File: src/rtl/beep_pattern_gen_pkg.sv
// Shared user-interface constants for the parcel-locker front panel.
// All 50 MHz-derived timings and the buzzer FSM encoding live here.
package beep_pattern_gen_pkg;

    localparam int TONE_HALF_1KHZ = 25_000;
    localparam int BEEP_100MS     = 5_000_000;
    localparam int DEBOUNCE_20MS  = 1_000_000;

    localparam logic [1:0] ST_IDLE = 2'd0;
    localparam logic [1:0] ST_ON   = 2'd1;
    localparam logic [1:0] ST_OFF  = 2'd2;

    typedef enum logic [1:0] {
        IDLE = ST_IDLE,
        ON   = ST_ON,
        OFF  = ST_OFF
    } beep_state_t;

    function automatic int cnt_width(input int n);
        return (n > 1) ? $clog2(n) : 1;
    endfunction

endpackage

File: src/rtl/beep_pattern_gen_tone_div.sv
// Square-wave tone divider: half-period counter plus toggle flop holding the pin level.
// load restarts the tone at its audible phase; with neither load nor en the pin is held silent.
module beep_pattern_gen_tone_div
    import beep_pattern_gen_pkg::*;
#(
    parameter int HALF   = TONE_HALF_1KHZ,
    parameter bit INVERT = 1'b0
) (
    input  logic clk,
    input  logic rst,
    input  logic en,
    input  logic load,
    output logic wave
);

    localparam int         W    = cnt_width(HALF);
    localparam logic [W-1:0] LAST = W'(HALF - 1);

    logic [W-1:0] cnt;

    always_ff @(posedge clk or posedge rst) begin
        if (rst) begin
            cnt  <= '0;
            wave <= INVERT;
        end else if (load) begin
            cnt  <= '0;
            wave <= ~INVERT;
        end else if (en) begin
            if (cnt == LAST) begin
                cnt  <= '0;
                wave <= ~wave;
            end else begin
                cnt <= cnt + 1'b1;
            end
        end else begin
            cnt  <= '0;
            wave <= INVERT;
        end
    end

endmodule

File: src/rtl/beep_pattern_gen.sv
// Buzzer burst generator: plays beep_count tone beeps separated by silence, with abort.
// state | meaning
// IDLE  | silent, waiting for start
// ON    | tone active for ON_TIME cycles
// OFF   | silent gap of OFF_TIME cycles between beeps
module beep_pattern_gen
    import beep_pattern_gen_pkg::*;
#(
    parameter int TONE_HALF  = TONE_HALF_1KHZ,
    parameter int ON_TIME    = BEEP_100MS,
    parameter int OFF_TIME   = BEEP_100MS,
    parameter bit ACTIVE_LOW = 1'b0
) (
    input  logic       clk,
    input  logic       rst,
    input  logic       start,
    input  logic [3:0] beep_count,
    input  logic       abort,
    output logic       busy,
    output logic       done,
    output logic       buzzer_out
);

    localparam int DUR_MAX = (ON_TIME > OFF_TIME) ? ON_TIME : OFF_TIME;
    localparam int DUR_W   = cnt_width(DUR_MAX);
    localparam logic [DUR_W-1:0] ON_LAST  = DUR_W'(ON_TIME - 1);
    localparam logic [DUR_W-1:0] OFF_LAST = DUR_W'(OFF_TIME - 1);

    beep_state_t      state, state_nxt;
    logic [DUR_W-1:0] dur_cnt, dur_nxt;
    logic [3:0]       remaining, rem_nxt;
    logic             busy_nxt, done_nxt;
    logic             tone_en, tone_load;

    always_ff @(posedge clk or posedge rst) begin
        if (rst) begin
            state     <= IDLE;
            dur_cnt   <= '0;
            remaining <= '0;
            busy      <= 1'b0;
            done      <= 1'b0;
        end else begin
            state     <= state_nxt;
            dur_cnt   <= dur_nxt;
            remaining <= rem_nxt;
            busy      <= busy_nxt;
            done      <= done_nxt;
        end
    end

    always_comb begin
        state_nxt = state;
        dur_nxt   = dur_cnt;
        rem_nxt   = remaining;
        busy_nxt  = busy;
        done_nxt  = 1'b0;
        case (state)
            IDLE: begin
                // start beats a simultaneous abort; abort alone does nothing here
                if (start) begin
                    if (beep_count != 4'd0) begin
                        state_nxt = ON;
                        rem_nxt   = beep_count;
                        dur_nxt   = '0;
                        busy_nxt  = 1'b1;
                    end else begin
                        done_nxt = 1'b1;
                    end
                end
            end
            ON: begin
                if (abort) begin
                    state_nxt = IDLE;
                    dur_nxt   = '0;
                    rem_nxt   = '0;
                    busy_nxt  = 1'b0;
                    done_nxt  = 1'b1;
                end else if (dur_cnt == ON_LAST) begin
                    rem_nxt = remaining - 4'd1;
                    dur_nxt = '0;
                    if (remaining > 4'd1) begin
                        state_nxt = OFF;
                    end else begin
                        state_nxt = IDLE;
                        busy_nxt  = 1'b0;
                        done_nxt  = 1'b1;
                    end
                end else begin
                    dur_nxt = dur_cnt + 1'b1;
                end
            end
            OFF: begin
                if (abort) begin
                    state_nxt = IDLE;
                    dur_nxt   = '0;
                    rem_nxt   = '0;
                    busy_nxt  = 1'b0;
                    done_nxt  = 1'b1;
                end else if (dur_cnt == OFF_LAST) begin
                    state_nxt = ON;
                    dur_nxt   = '0;
                end else begin
                    dur_nxt = dur_cnt + 1'b1;
                end
            end
            default: begin
                state_nxt = IDLE;
                dur_nxt   = '0;
                rem_nxt   = '0;
                busy_nxt  = 1'b0;
            end
        endcase
    end

    // Tone restarts on every entry to ON and keeps running only while ON persists.
    always_comb begin
        tone_load = (state_nxt == ON) && (state != ON);
        tone_en   = (state_nxt == ON) && (state == ON);
    end

    beep_pattern_gen_tone_div #(
        .HALF   (TONE_HALF),
        .INVERT (ACTIVE_LOW)
    ) u_tone_div (
        .clk  (clk),
        .rst  (rst),
        .en   (tone_en),
        .load (tone_load),
        .wave (buzzer_out)
    );

endmodule

File: config.mk
export PLATFORM = asap7
export DESIGN_NAME = beep_pattern_gen
export DESIGN_NICKNAME = d
export VERILOG_FILES = /design/src/rtl/beep_pattern_gen_pkg.sv /design/src/rtl/beep_pattern_gen_tone_div.sv /design/src/rtl/beep_pattern_gen.sv
export SDC_FILE = /design/constraint.sdc
export NUM_CORES = 1
export LEC_CHECK = 0
export BUFFER_PORTS_ARGS = -buffer_cell BUFx2_ASAP7_75t_R
export CORE_MARGIN = 2
export CORE_UTILIZATION = 40
export CORNER = BC
export DETAILED_ROUTE_END_ITERATION = 10
export PLACE_DENSITY = 0.67
export SYNTH_ARGS = -nofsm -noshare
export SYNTH_HDL_FRONTEND = slang
export SYNTH_SLANG_ARGS = --single-unit
File: constraint.sdc
# times in ps, capacitances in fF
create_clock -name clk -period 420 [get_ports clk]
set_input_delay 21 -clock clk [delete_from_list [all_inputs] [get_ports clk]]
set_output_delay 21 -clock clk [all_outputs]
set_load 3 [all_outputs]
==> metrics.md, run 1 <==
| Metric | Value |
|---|---|
| Status | `complete, no violations` |
| Place WS | `159 ps` |
| Worst-path clk slew | `32 ps` |
| GP Congestion | `0.511` |
| Total number of vias | `2440` |
| Tot GR Track Use | `4.04%` |
| Startpoint Class | `flip-flop` |
| Switching portion of total power | `38.9%` |
| Routed wire per std cell | `1.57 um` |
| Worst slew margin relative to its limit | `64.3%` |
| Layout fillers | `446` |
| Worst slew pin tran | `114 ps` |
| Initial core utilization | `42.3%` |
| Post-DR vias/cell | `6.51` |
| Core Region | `87.2 um^2` |
| Slew Limit Fails | `0` |
| Seq pwr share | `47.3%` |
| Residual DRC | `0` |
| Max cap viols | `0` |
| Worst Path Max Fanout | `11` |
| Area Growth Syn to Fin | `13.5%` |
| N_diodes | `0` |
| TNS Setup | `0 ps` |
| Synth Cell Area | `36.9 um^2` |
| Post-DP HPWL | `418 um` |
| Ports | `11` |
| Crit path DAT | `299 ps` |
| Synth top area share | `48.3%` |
| Wirelength, routed | `588 um` |
| Remaining global-route overflow | `0` |
| Part of the Yosys area used for sequential elements | `48.3%` |
| RSZ-0062 raised after global routing | `no` |
| NumNets Final | `314` |
| CTS root buffer | `BUFx2` |
| Fin crit period | `271 ps` |
| Combinational share of power | `23.8%` |
| Site Rows | `34` |
| Worst R2R Setup Slack | `149 ps` |
| Register Area | `17.8 um^2` |
| Clk buf depth | `2` |
| Synth top area cells | `DFFASRHQNx1 48%, AND3x1 8.1%, OAI21x1 4.7%, NAND2x1 4.3%, OR3x1 3.8%` |
| PortBufs | `10` |
| Syn_area_per_cell | `0.149 um^2` |
| First-pass GRT wire length | `992 um` |
| Peak VDD IR | `0.00183 V` |
| Hold worst-path end | `remaining[3]` |
| CTS tree | `built` |
| Vias in the first global route | `2196` |
| Top FF cell, synth | `DFFASRHQNx1` |
| Skew final | `4.76 ps` |
| Drt pass-1 iters | `3` |
| Sink Count | `47` |
| Setup WS post-layout | `149 ps` |
| PwrDens | `6300 nW/um^2` |
| Chip width | `13.6 um` |
| Cts repair resizes | `0` |
| Cell accounting for the most synthesized area | `DFFASRHQNx1` |
| Pleak | `17.7 nW` |
| Area of the multi-input gates | `17.5 um^2` |
| Crit Path Class | `reg2reg` |
| Die area | `185 um^2` |
| Die Ht | `13.6 um` |
| Cell variety after synth | `36` |
| Net Sw Power | `0.103 mW` |
| R2r endpoint | `dur_cnt[20]` |
| Post-route ant nets | `0` |
| Cells after Synth | `247` |
| Dpl cells | `365` |
| Flops & latches, synth | `47` |
| Clock insertion delay at the later pin of the skew report | `42 ps` |
| Final period utilization | `64.4%` |
| Clock buffer count from CTS | `5` |
| Syn. warnings | `1` |
| Hold Fails Final Rpt | `0` |
| Pin count of the biggest net entering global routing | `48` |
| Internal power | `0.161 mW` |
| HP Class | `in2reg` |
| Share of async-settable or async-resettable flops after synthesis | `100%` |
| CP endpoint kind | `flip-flop` |
| Achievable Freq | `3700 MHz` |
| Crit path required time | `449 ps` |
| H-tree levels | `2` |
| Worst Hold Launch | `beep_count[3]` |
| Layout cell share with drive strength beyond 1 | `22.1%` |
| Final non-filler cell total | `375` |
| WHS | `1.33 ps` |
| Clk pwr share | `28.9%` |
| Endpoints failing setup | `0` |
| R2R depth | `6` |
| Hold depth | `4` |
| DR iter-0 viols | `71` |
| Reg2reg start | `state[0]` |
## state kept, by name, summed over array words and instances, names as in the netlist
| signal | flops |
|---|---|
| state | 2 |
| done | 1 |
| u_tone_div.wave | 1 |
| u_tone_div.cnt | 15 |
| dur_cnt | 23 |
| remaining | 4 |
| busy | 1 |
## cell type report
type | count | share of cell area [%]
clock buffers | 6 | 1.04
clock inverters | 2 | 0.348
inverters | 22 | 2.30
multi-input cells | 170 | 41.8
flip-flops and latches | 47 | 42.5
well taps | 68 | 4.73
tie cells | 47 | 4.91
repair buffers | 13 | 2.30
## metrics by stage
stage                     power, mW  utilization, %  cell area, um^2
after floorplan               0.182               -             38.9
after global placement        0.191            47.2             41.2
after detailed placement      0.191            47.2             41.2
after CTS                     0.266            47.9             41.8
after global routing          0.276            48.0             41.9
final                         0.264            48.0             41.9
## cell usage after synthesis, drive strengths merged, types with 7 or more instances
cell and instances:
AND2 14, AND3 34, AO21 7, BUF 7, DFFASRHQN 47, INV 22
NAND2 18, OAI21 15, OR2 10, OR3 18, OR4 11
## metal layers
metal / track usage (%) / routed length, um / up-vias
M7: 0 / 0 / -
M5: 0.913 / 8 / 0
M2: 9.77 / 253 / 1401
M1: - / - / 939
M4: 1.04 / 35 / 7
M3: 7.88 / 291 / 93
M6: 0 / 0 / 0
## logic make-up after synthesis
family / share of synthesized area, %
xor gates and xnor gates: 3.52
buffers and inverters: 4.11
and+or+nand+nor: 29.9
AOI/OAI and AO/OA: 14.0
other: 0.119
DFF: 48.3
## how the worst max path moves through the flow
stage,cells past startpoint,end,start,slack [ps]
floorplan,7,dur_cnt[20],dur_cnt[6],177
global placement,6,dur_cnt[20],state[0],161
detailed placement,6,dur_cnt[20],state[0],159
CTS,6,dur_cnt[20],state[0],152
global route,6,dur_cnt[20],state[1],143
finish,6,dur_cnt[20],state[0],149
## placed cells by master, fill, tap and decap left out, types with 7 or more instances in the layout
master / count
AND2x2: 13
NAND2x1: 18
OR4x1: 10
OR3x1: 16
AND3x1: 34
BUFx2: 18
AO21x1: 7
OR2x2: 9
TIEHIx1: 47
OAI21x1: 15
DFFASRHQNx1: 47
INVx1: 22
## critical path: stages (launching register included)
cell,delay (ps)
DFFASRHQNx1,63
INVx1,20
AOI211x1,32
OR3x1,57
OR4x1,41
XOR2x2,27
AND2x2,14
## repair_timing
action / CTS / global route
setup buffers: 0 / 0
endpoints found under the hold margin: 1 / 1
hold buffers: 1 / 1
## power by group through the flow
stage               combinational [mW]  sequential (mW)  clock [mW]
floorplan                       0.0548            0.127           0
global placement                0.0625            0.128           0
detailed placement              0.0625            0.128           0
CTS                             0.0628            0.125      0.0788
global route                    0.0668            0.126      0.0835
finish                          0.0628            0.125      0.0763
(Power assumes the default switching activity.)
==> run 2, diff against run 1 <==
==> constraint.sdc (replaced) <==
# times in ps, capacitances in fF
create_clock -name clk -period 260 [get_ports clk]
set_input_delay 13 -clock clk [delete_from_list [all_inputs] [get_ports clk]]
set_output_delay 13 -clock clk [all_outputs]
set_load 3 [all_outputs]
==> run 2 against run 1 <==
Compared with the run above: flip-flop and latch count unchanged; critical path depth grew 1; register-to-register slack got worse by 130 ps; sequential share of layout area is 1.3 points lower; utilization grew 1.5 points; non-clock buffer count is 14 higher; worst hold slack improved by 2.8 ps; clock power is 99% higher; first-iteration DRC count decreased by 18%; largest cell class unchanged.
==> metrics.md, run 2 (synthesis gave the netlist of run 1 again) <==
| Metric | Value |
|---|---|
| CP cell instances | `OR5x1, OR3x1, OR3x1, BUFx3, OR3x1, NAND2x1, OA211x2` |
| Total number of vias | `2511 (+2.9%)` |
| Hold depth | `5 (+1)` |
| Slew Limit Fails | `0 (unchanged)` |
| Pin count of the biggest net entering global routing | `48 (unchanged)` |
| Routed wire per std cell | `1.54 um (-1.5%)` |
| Ports | `11 (unchanged)` |
| Power, Total | `0.462 mW (+75%)` |
| Worst slew margin relative to its limit | `63.0% (-1.2 points)` |
| Cts repair resizes | `0 (unchanged)` |
| Post-route cell area | `43.2 um^2 (+3.2%)` |
| Crit Path Class | `reg2reg` |
| Worst-path clk slew | `32 ps (about the same)` |
| Commonest non-fill, non-tap cells in the layout | `47 x DFFASRHQNx1, 47 x TIEHIx1, 34 x AND3x1` |
| R2r endpoint | `dur_cnt[16]` |
| TNS Setup | `0 ps (unchanged)` |
| Core Region | `87.2 um^2 (unchanged)` |
| H-tree levels | `2 (unchanged)` |
| Skew final | `4.84 ps (+0.0735 ps)` |
| N_diodes | `0 (unchanged)` |
| PortBufs | `10 (unchanged)` |
| Pleak | `19.1 nW (+8.0%)` |
| Crit path DAT | `267 ps (-32 ps)` |
| PwrDens | `10700 nW/um^2 (+70%)` |
| Clock buffer count from CTS | `5 (unchanged)` |
| Final non-filler cell total | `389 (+3.7%)` |
| DR iter-0 viols | `58 (-18%)` |
| Worst Path Max Fanout | `8 (-3)` |
| Delay of the slowest critical-path stage | `56 ps (-7 ps)` |
| CTS tree | `built` |
| Reg2reg start | `dur_cnt[7]` |
| Worst path most repeated cell | `OR3x1` |
| Hold Fails Final Rpt | `0 (unchanged)` |
| Area Growth Syn to Fin | `17.1%` |
| Max reg flops | `23 (unchanged)` |
| Dpl cells | `373 (+2.2%)` |
| Site Rows | `34 (unchanged)` |
| CTS root buffer | `BUFx2` |
| Biggest regs | `dur_cnt: 23 flops, u_tone_div.cnt: 15 flops, remaining: 4 flops` |
| Endpoints failing setup | `0 (unchanged)` |
| RSZ-0062 raised after global routing | `no` |
| Achievable Freq | `4210 MHz (+14%)` |
| Layout cell share with drive strength beyond 1 | `25.5% (+3.4 points)` |
| Biggest register | `dur_cnt` |
| Max cap viols | `0 (unchanged)` |
| Hold worst-path end | `remaining[3]` |
| Peak VDD IR | `0.00278 V (+52%)` |
| Clock insertion delay at the later pin of the skew report | `43 ps (about the same)` |
| Vias in the first global route | `2297 (+4.6%)` |
| CP endpoint kind | `flip-flop` |
| Clk buf depth | `2 (unchanged)` |
| Initial core utilization | `42.3% (unchanged)` |
| Die area | `185 um^2 (unchanged)` |
| Worst slew pin tran | `118 ps (+3.95 ps)` |
| Die Ht | `13.6 um (unchanged)` |
| Critical Path Start | `dur_cnt[7]` |
| Remaining global-route overflow | `0 (unchanged)` |
| Chip width | `13.6 um (unchanged)` |
| First-pass GRT wire length | `1030 um (+3.7%)` |
| Tot GR Track Use | `4.15% (+0.11 points)` |
| Drt pass-1 iters | `2 (-1)` |
| Post-DR vias/cell | `6.46 (-0.79%)` |
| Residual DRC | `0 (unchanged)` |
| Worst R2R Setup Slack | `23 ps (-127 ps)` |
| Wirelength, routed | `601 um (+2.2%)` |
| HP Class | `in2reg` |
| Status | `complete, no violations` |
| R2R depth | `7 (+1)` |
| Fin crit period | `237 ps (-33.3 ps)` |
| Post-route ant nets | `0 (unchanged)` |
| Final period utilization | `91.3% (+27 points)` |
| Fin util | `49.5% (+1.5 points)` |
| Crit path required time | `290 ps (-159 ps)` |
| GP Congestion | `0.547 (+7.1%)` |
| NumNets Final | `328 (+4.5%)` |
| Startpoint Class | `flip-flop` |
| Worst Hold Launch | `beep_count[3]` |
| Placed inst area | `41.9 um^2 (+1.7%)` |
| CP max stage cell | `DFFASRHQNx1` |
| Post-DP HPWL | `440 um (+5.4%)` |
| Sink Count | `47 (unchanged)` |
-- run 2: final cells by class --
cell class	count	area (um^2)
Sequential cell	47	17.8
Clock buffer	6	0.598
Tie cell	47	2.06
Clock inverter	2	0.175
Tap cell	68	1.98
Timing Repair Buffer	27	2.10
Multi-Input combinational cell	170	17.5
Inverter	22	0.962
Fill cell	456	44.0
-- run 2: through the flow --
stage / hold WS [ps] / setup WS [ps]
6_report: 4.12 / 22.7
5_1_grt: 3.75 / 16.2
4_1_cts: 0.836 / 23.1
3_5_place_dp: 29.2 / 28.9
3_3_place_gp: 29.1 / 30.8
2_1_floorplan: 14.0 / 17.2
-- run 2: worst max path at each step --
stage	endpoint	slack [ps]	cells after the start
floorplan	dur_cnt[20]	17	7
global placement	dur_cnt[20]	31	6
detailed placement	dur_cnt[16]	29	7
CTS	dur_cnt[16]	23	7
global route	dur_cnt[16]	16	7
finish	dur_cnt[16]	23	7
-- run 2: where the power goes --
part / internal [mW] / switching, mW
logic: 0.0476 / 0.0631
clock network: 0.0579 / 0.0939
registers: 0.183 / 0.0162
-- run 2: routing by layer --
layer | vias up | global-route usage, % | wire [um] | share of wire, %
M3 | 96 | 8.11 | 294 | 49
M5 | 0 | 0.734 | 6 | 1.0
M6 | 0 | 0 | 0 | 0
M2 | 1443 | 10.1 | 260 | 43
M7 | - | 0 | 0 | 0
M1 | 966 | - | - | -
M4 | 6 | 1.24 | 40 | 6.7
-- run 2: worst max-delay path: cells and delay by family, from the launching register on --
family	cells	cell delay, ps
buf+inv	1	23
compound gates	1	20
simple gates	5	124
flops	1	56
-- run 2: what timing repair did --
item	CTS	global route
setup buffers	0	0
hold buffers	7	1
endpoints found under the setup margin	0	0
hold endpoints to repair	9	1
==> run 3, diff against run 2 <==
--- a/config.mk
+++ b/config.mk
@@ -9,7 +9,9 @@
 export CORE_MARGIN = 2
 export CORE_UTILIZATION = 40
 export CORNER = BC
+export CTS_CLUSTER_SIZE = 24
 export DETAILED_ROUTE_END_ITERATION = 10
+export MAX_ROUTING_LAYER = M5
 export PLACE_DENSITY = 0.67
 export SYNTH_ARGS = -nofsm -noshare
 export SYNTH_HDL_FRONTEND = slang
==> run 3 against run 2 <==
Compared with the run above: fmax is essentially flat; via count decreased by 0.92%; worst hold slack worse by 3.9 ps; sequential power about the same; die area is the same; non-clock buffer count shrank 1; total power down 0.17%; critical path type unchanged; global-route usage is 1.2 points higher; utilization is 0.084 points lower; clock-buffer cell count is the same; critical path depth is 1 lower.
==> metrics.md, run 3 (synthesis gave the netlist of run 1 again) <==
| Metric | Value |
|---|---|
| Status | `complete, no violations` |
| RSZ-0062 raised after global routing | `no` |
| Site Rows | `34 (unchanged)` |
| Skew final | `4.77 ps (-0.0641 ps)` |
| Post-DP HPWL | `436 um (-0.80%)` |
| Initial core utilization | `42.3% (unchanged)` |
| Hold Fails Final Rpt | `0 (unchanged)` |
| Post-route ant nets | `0 (unchanged)` |
| Routed wire per std cell | `1.57 um (+1.4%)` |
| Seq pwr share | `43.2% (about the same)` |
| CP endpoint kind | `flip-flop` |
| CTS tree | `built` |
| CP max stage cell | `DFFASRHQNx1` |
| NumNets Final | `327 (-0.30%)` |
| Fin crit period | `237 ps (+0.190 ps)` |
| Setup WS post-layout | `22.6 ps (-0.190 ps)` |
| Startpoint Class | `flip-flop` |
| Vias in the first global route | `2298 (+0.044%)` |
| Clk pwr share | `32.9% (about the same)` |
| Layout cell share with drive strength beyond 1 | `25.3% (-0.23 points)` |
| Max reg flops | `23 (unchanged)` |
| GP Congestion | `0.599 (+9.4%)` |
| Max cap viols | `0 (unchanged)` |
| Post-DR vias/cell | `6.41 (-0.66%)` |
| Chip width | `13.6 um (unchanged)` |
| Worst slew pin tran | `108 ps (-10.1 ps)` |
| First-pass GRT wire length | `1020 um (-1.2%)` |
| Switching portion of total power | `37.3% (-0.16 points)` |
| Clock buffer count from CTS | `5 (unchanged)` |
| Sink Count | `47 (unchanged)` |
| Peak VDD IR | `0.00320 V (+15%)` |
| HP Class | `in2async` |
| Place WS | `29.0 ps (+0.0883 ps)` |
| Residual DRC | `0 (unchanged)` |
| Total number of vias | `2488 (-0.92%)` |
| Slew Limit Fails | `0 (unchanged)` |
| DR iter-0 viols | `49 (-16%)` |
| Crit Path Class | `reg2reg` |
| Crit path required time | `289 ps (about the same)` |
| Tot GR Track Use | `5.33% (+1.2 points)` |
| TNS Setup | `0 ps (unchanged)` |
| Internal power | `0.289 mW (about the same)` |
| WHS | `0.254 ps (-3.86 ps)` |
| Final period utilization | `91.3% (about the same)` |
| Drt pass-1 iters | `3 (+1)` |
| Worst-path clk slew | `33 ps (about the same)` |
| PwrDens | `10700 nW/um^2 (about the same)` |
| Worst Path Max Fanout | `4 (-4)` |
| N_diodes | `0 (unchanged)` |
| Commonest non-fill, non-tap cells in the layout | `47 x DFFASRHQNx1, 47 x TIEHIx1, 34 x AND3x1` |
| Biggest regs | `dur_cnt: 23 flops, u_tone_div.cnt: 15 flops, remaining: 4 flops` |
| Pleak | `19.1 nW (-0.23%)` |
| CP cell instances | `OR5x1, OR3x1, OR3x1, OR4x1, XOR2x2, AND2x2` |
| Clock insertion delay at the later pin of the skew report | `42 ps (about the same)` |
| H-tree levels | `2 (unchanged)` |
| Crit-path leading delay family | `simple AND/OR/NAND/NOR gates` |
| Die Ht | `13.6 um (unchanged)` |
| Delay of the slowest critical-path stage | `56 ps (about the same)` |
| Achievable Freq | `4210 MHz (about the same)` |
| PortBufs | `10 (unchanged)` |
| Ports | `11 (unchanged)` |
| Bufs and invs on worst path | `0 (-1)` |
| Worst slew margin relative to its limit | `66.2% (+3.1 points)` |
| Combinational share of power | `23.8% (-0.2 points)` |
| Endpoints failing setup | `0 (unchanged)` |
| Crit path DAT | `266 ps (about the same)` |
| CTS root buffer | `BUFx2` |
| Layout fillers | `458 (+0.44%)` |
| Die area | `185 um^2 (unchanged)` |
| Wirelength, routed | `608 um (+1.2%)` |
| Core Region | `87.2 um^2 (unchanged)` |
| Biggest register | `dur_cnt` |
| Clk buf depth | `2 (unchanged)` |
| Remaining global-route overflow | `0 (unchanged)` |
| Net Sw Power | `0.172 mW (-0.60%)` |
| Area Growth Syn to Fin | `16.9%` |
| Worst path most repeated cell | `OR3x1` |
| Pin count of the biggest net entering global routing | `48 (unchanged)` |
==> run 3: changes by cell type in the layout (fill, tap and decap cells not counted) <==
cell,before,now
BUFx2,23,22
INVx5,0,1
INVx3,0,1
INVx4,2,0
==> run 3: power by group through the flow <==
stage | Sequential, mW | Combinational, mW | Clock (mW)
finish | 0.199 | 0.110 | 0.152
global route | 0.201 | 0.117 | 0.161
floorplan | 0.205 | 0.0885 | 0
CTS | 0.200 | 0.111 | 0.154
detailed placement | 0.205 | 0.108 | 0
global placement | 0.205 | 0.108 | 0
==> run 3: final cells by class <==
cell class | instances | area, um^2 | share of cell area, %
inverter | 22 | 0.962 | 2.23
timing repair buffer | 26 | 2.03 | 4.70
tap | 68 | 1.98 | 4.60
clock buffer | 6 | 0.598 | 1.39
tie | 47 | 2.06 | 4.77
sequential | 47 | 17.8 | 41.3
clock inverter | 2 | 0.175 | 0.406
multi-input combinational | 170 | 17.5 | 40.6
==> run 3: final timing paths <==
check / from / to / slack (ps) / cells past startpoint
min in group clk: beep_count[3] / remaining[3] / 4 / 5
hold reg to reg: busy / busy / 39 / 1
setup reg to reg: dur_cnt[7] / dur_cnt[20] / 23 / 6
hold / removal: rst / dur_cnt[17] / 0.3 / 3
setup / recovery: dur_cnt[7] / dur_cnt[20] / 23 / 6
max in group asynchronous: rst / state[1] / 235 / 3
==> run 3: worst min-delay path: stages <==
cell   delay [ps]
BUFx2          10
INVx1           5
BUFx3          41
==> run 3: timing repair <==
action,CTS,global route
endpoints found under the hold margin,4,1
setup buffers,0,0
hold buffers,6,1
resized for setup,0,0
==> run 3: layer usage <==
layer	share of wire (%)	GRT usage [%]	routed length, um
M4	5.4	1.22	33
M2	44	9.85	267
M6	0	-	0
M3	50	8.09	301
M7	0	-	0
M5	0.82	0.668	5
==> run 3: per-stage QoR <==
stage,util [%],instance area [um^2],instances,power [mW]
2_1_floorplan,-,38.9,293,0.293
6_report,49.4,43.1,388,0.461
3_5_place_dp,48.0,41.9,373,0.313
5_1_grt,49.4,43.1,388,0.480
4_1_cts,49.4,43.1,387,0.464
3_3_place_gp,48.0,41.9,373,0.312
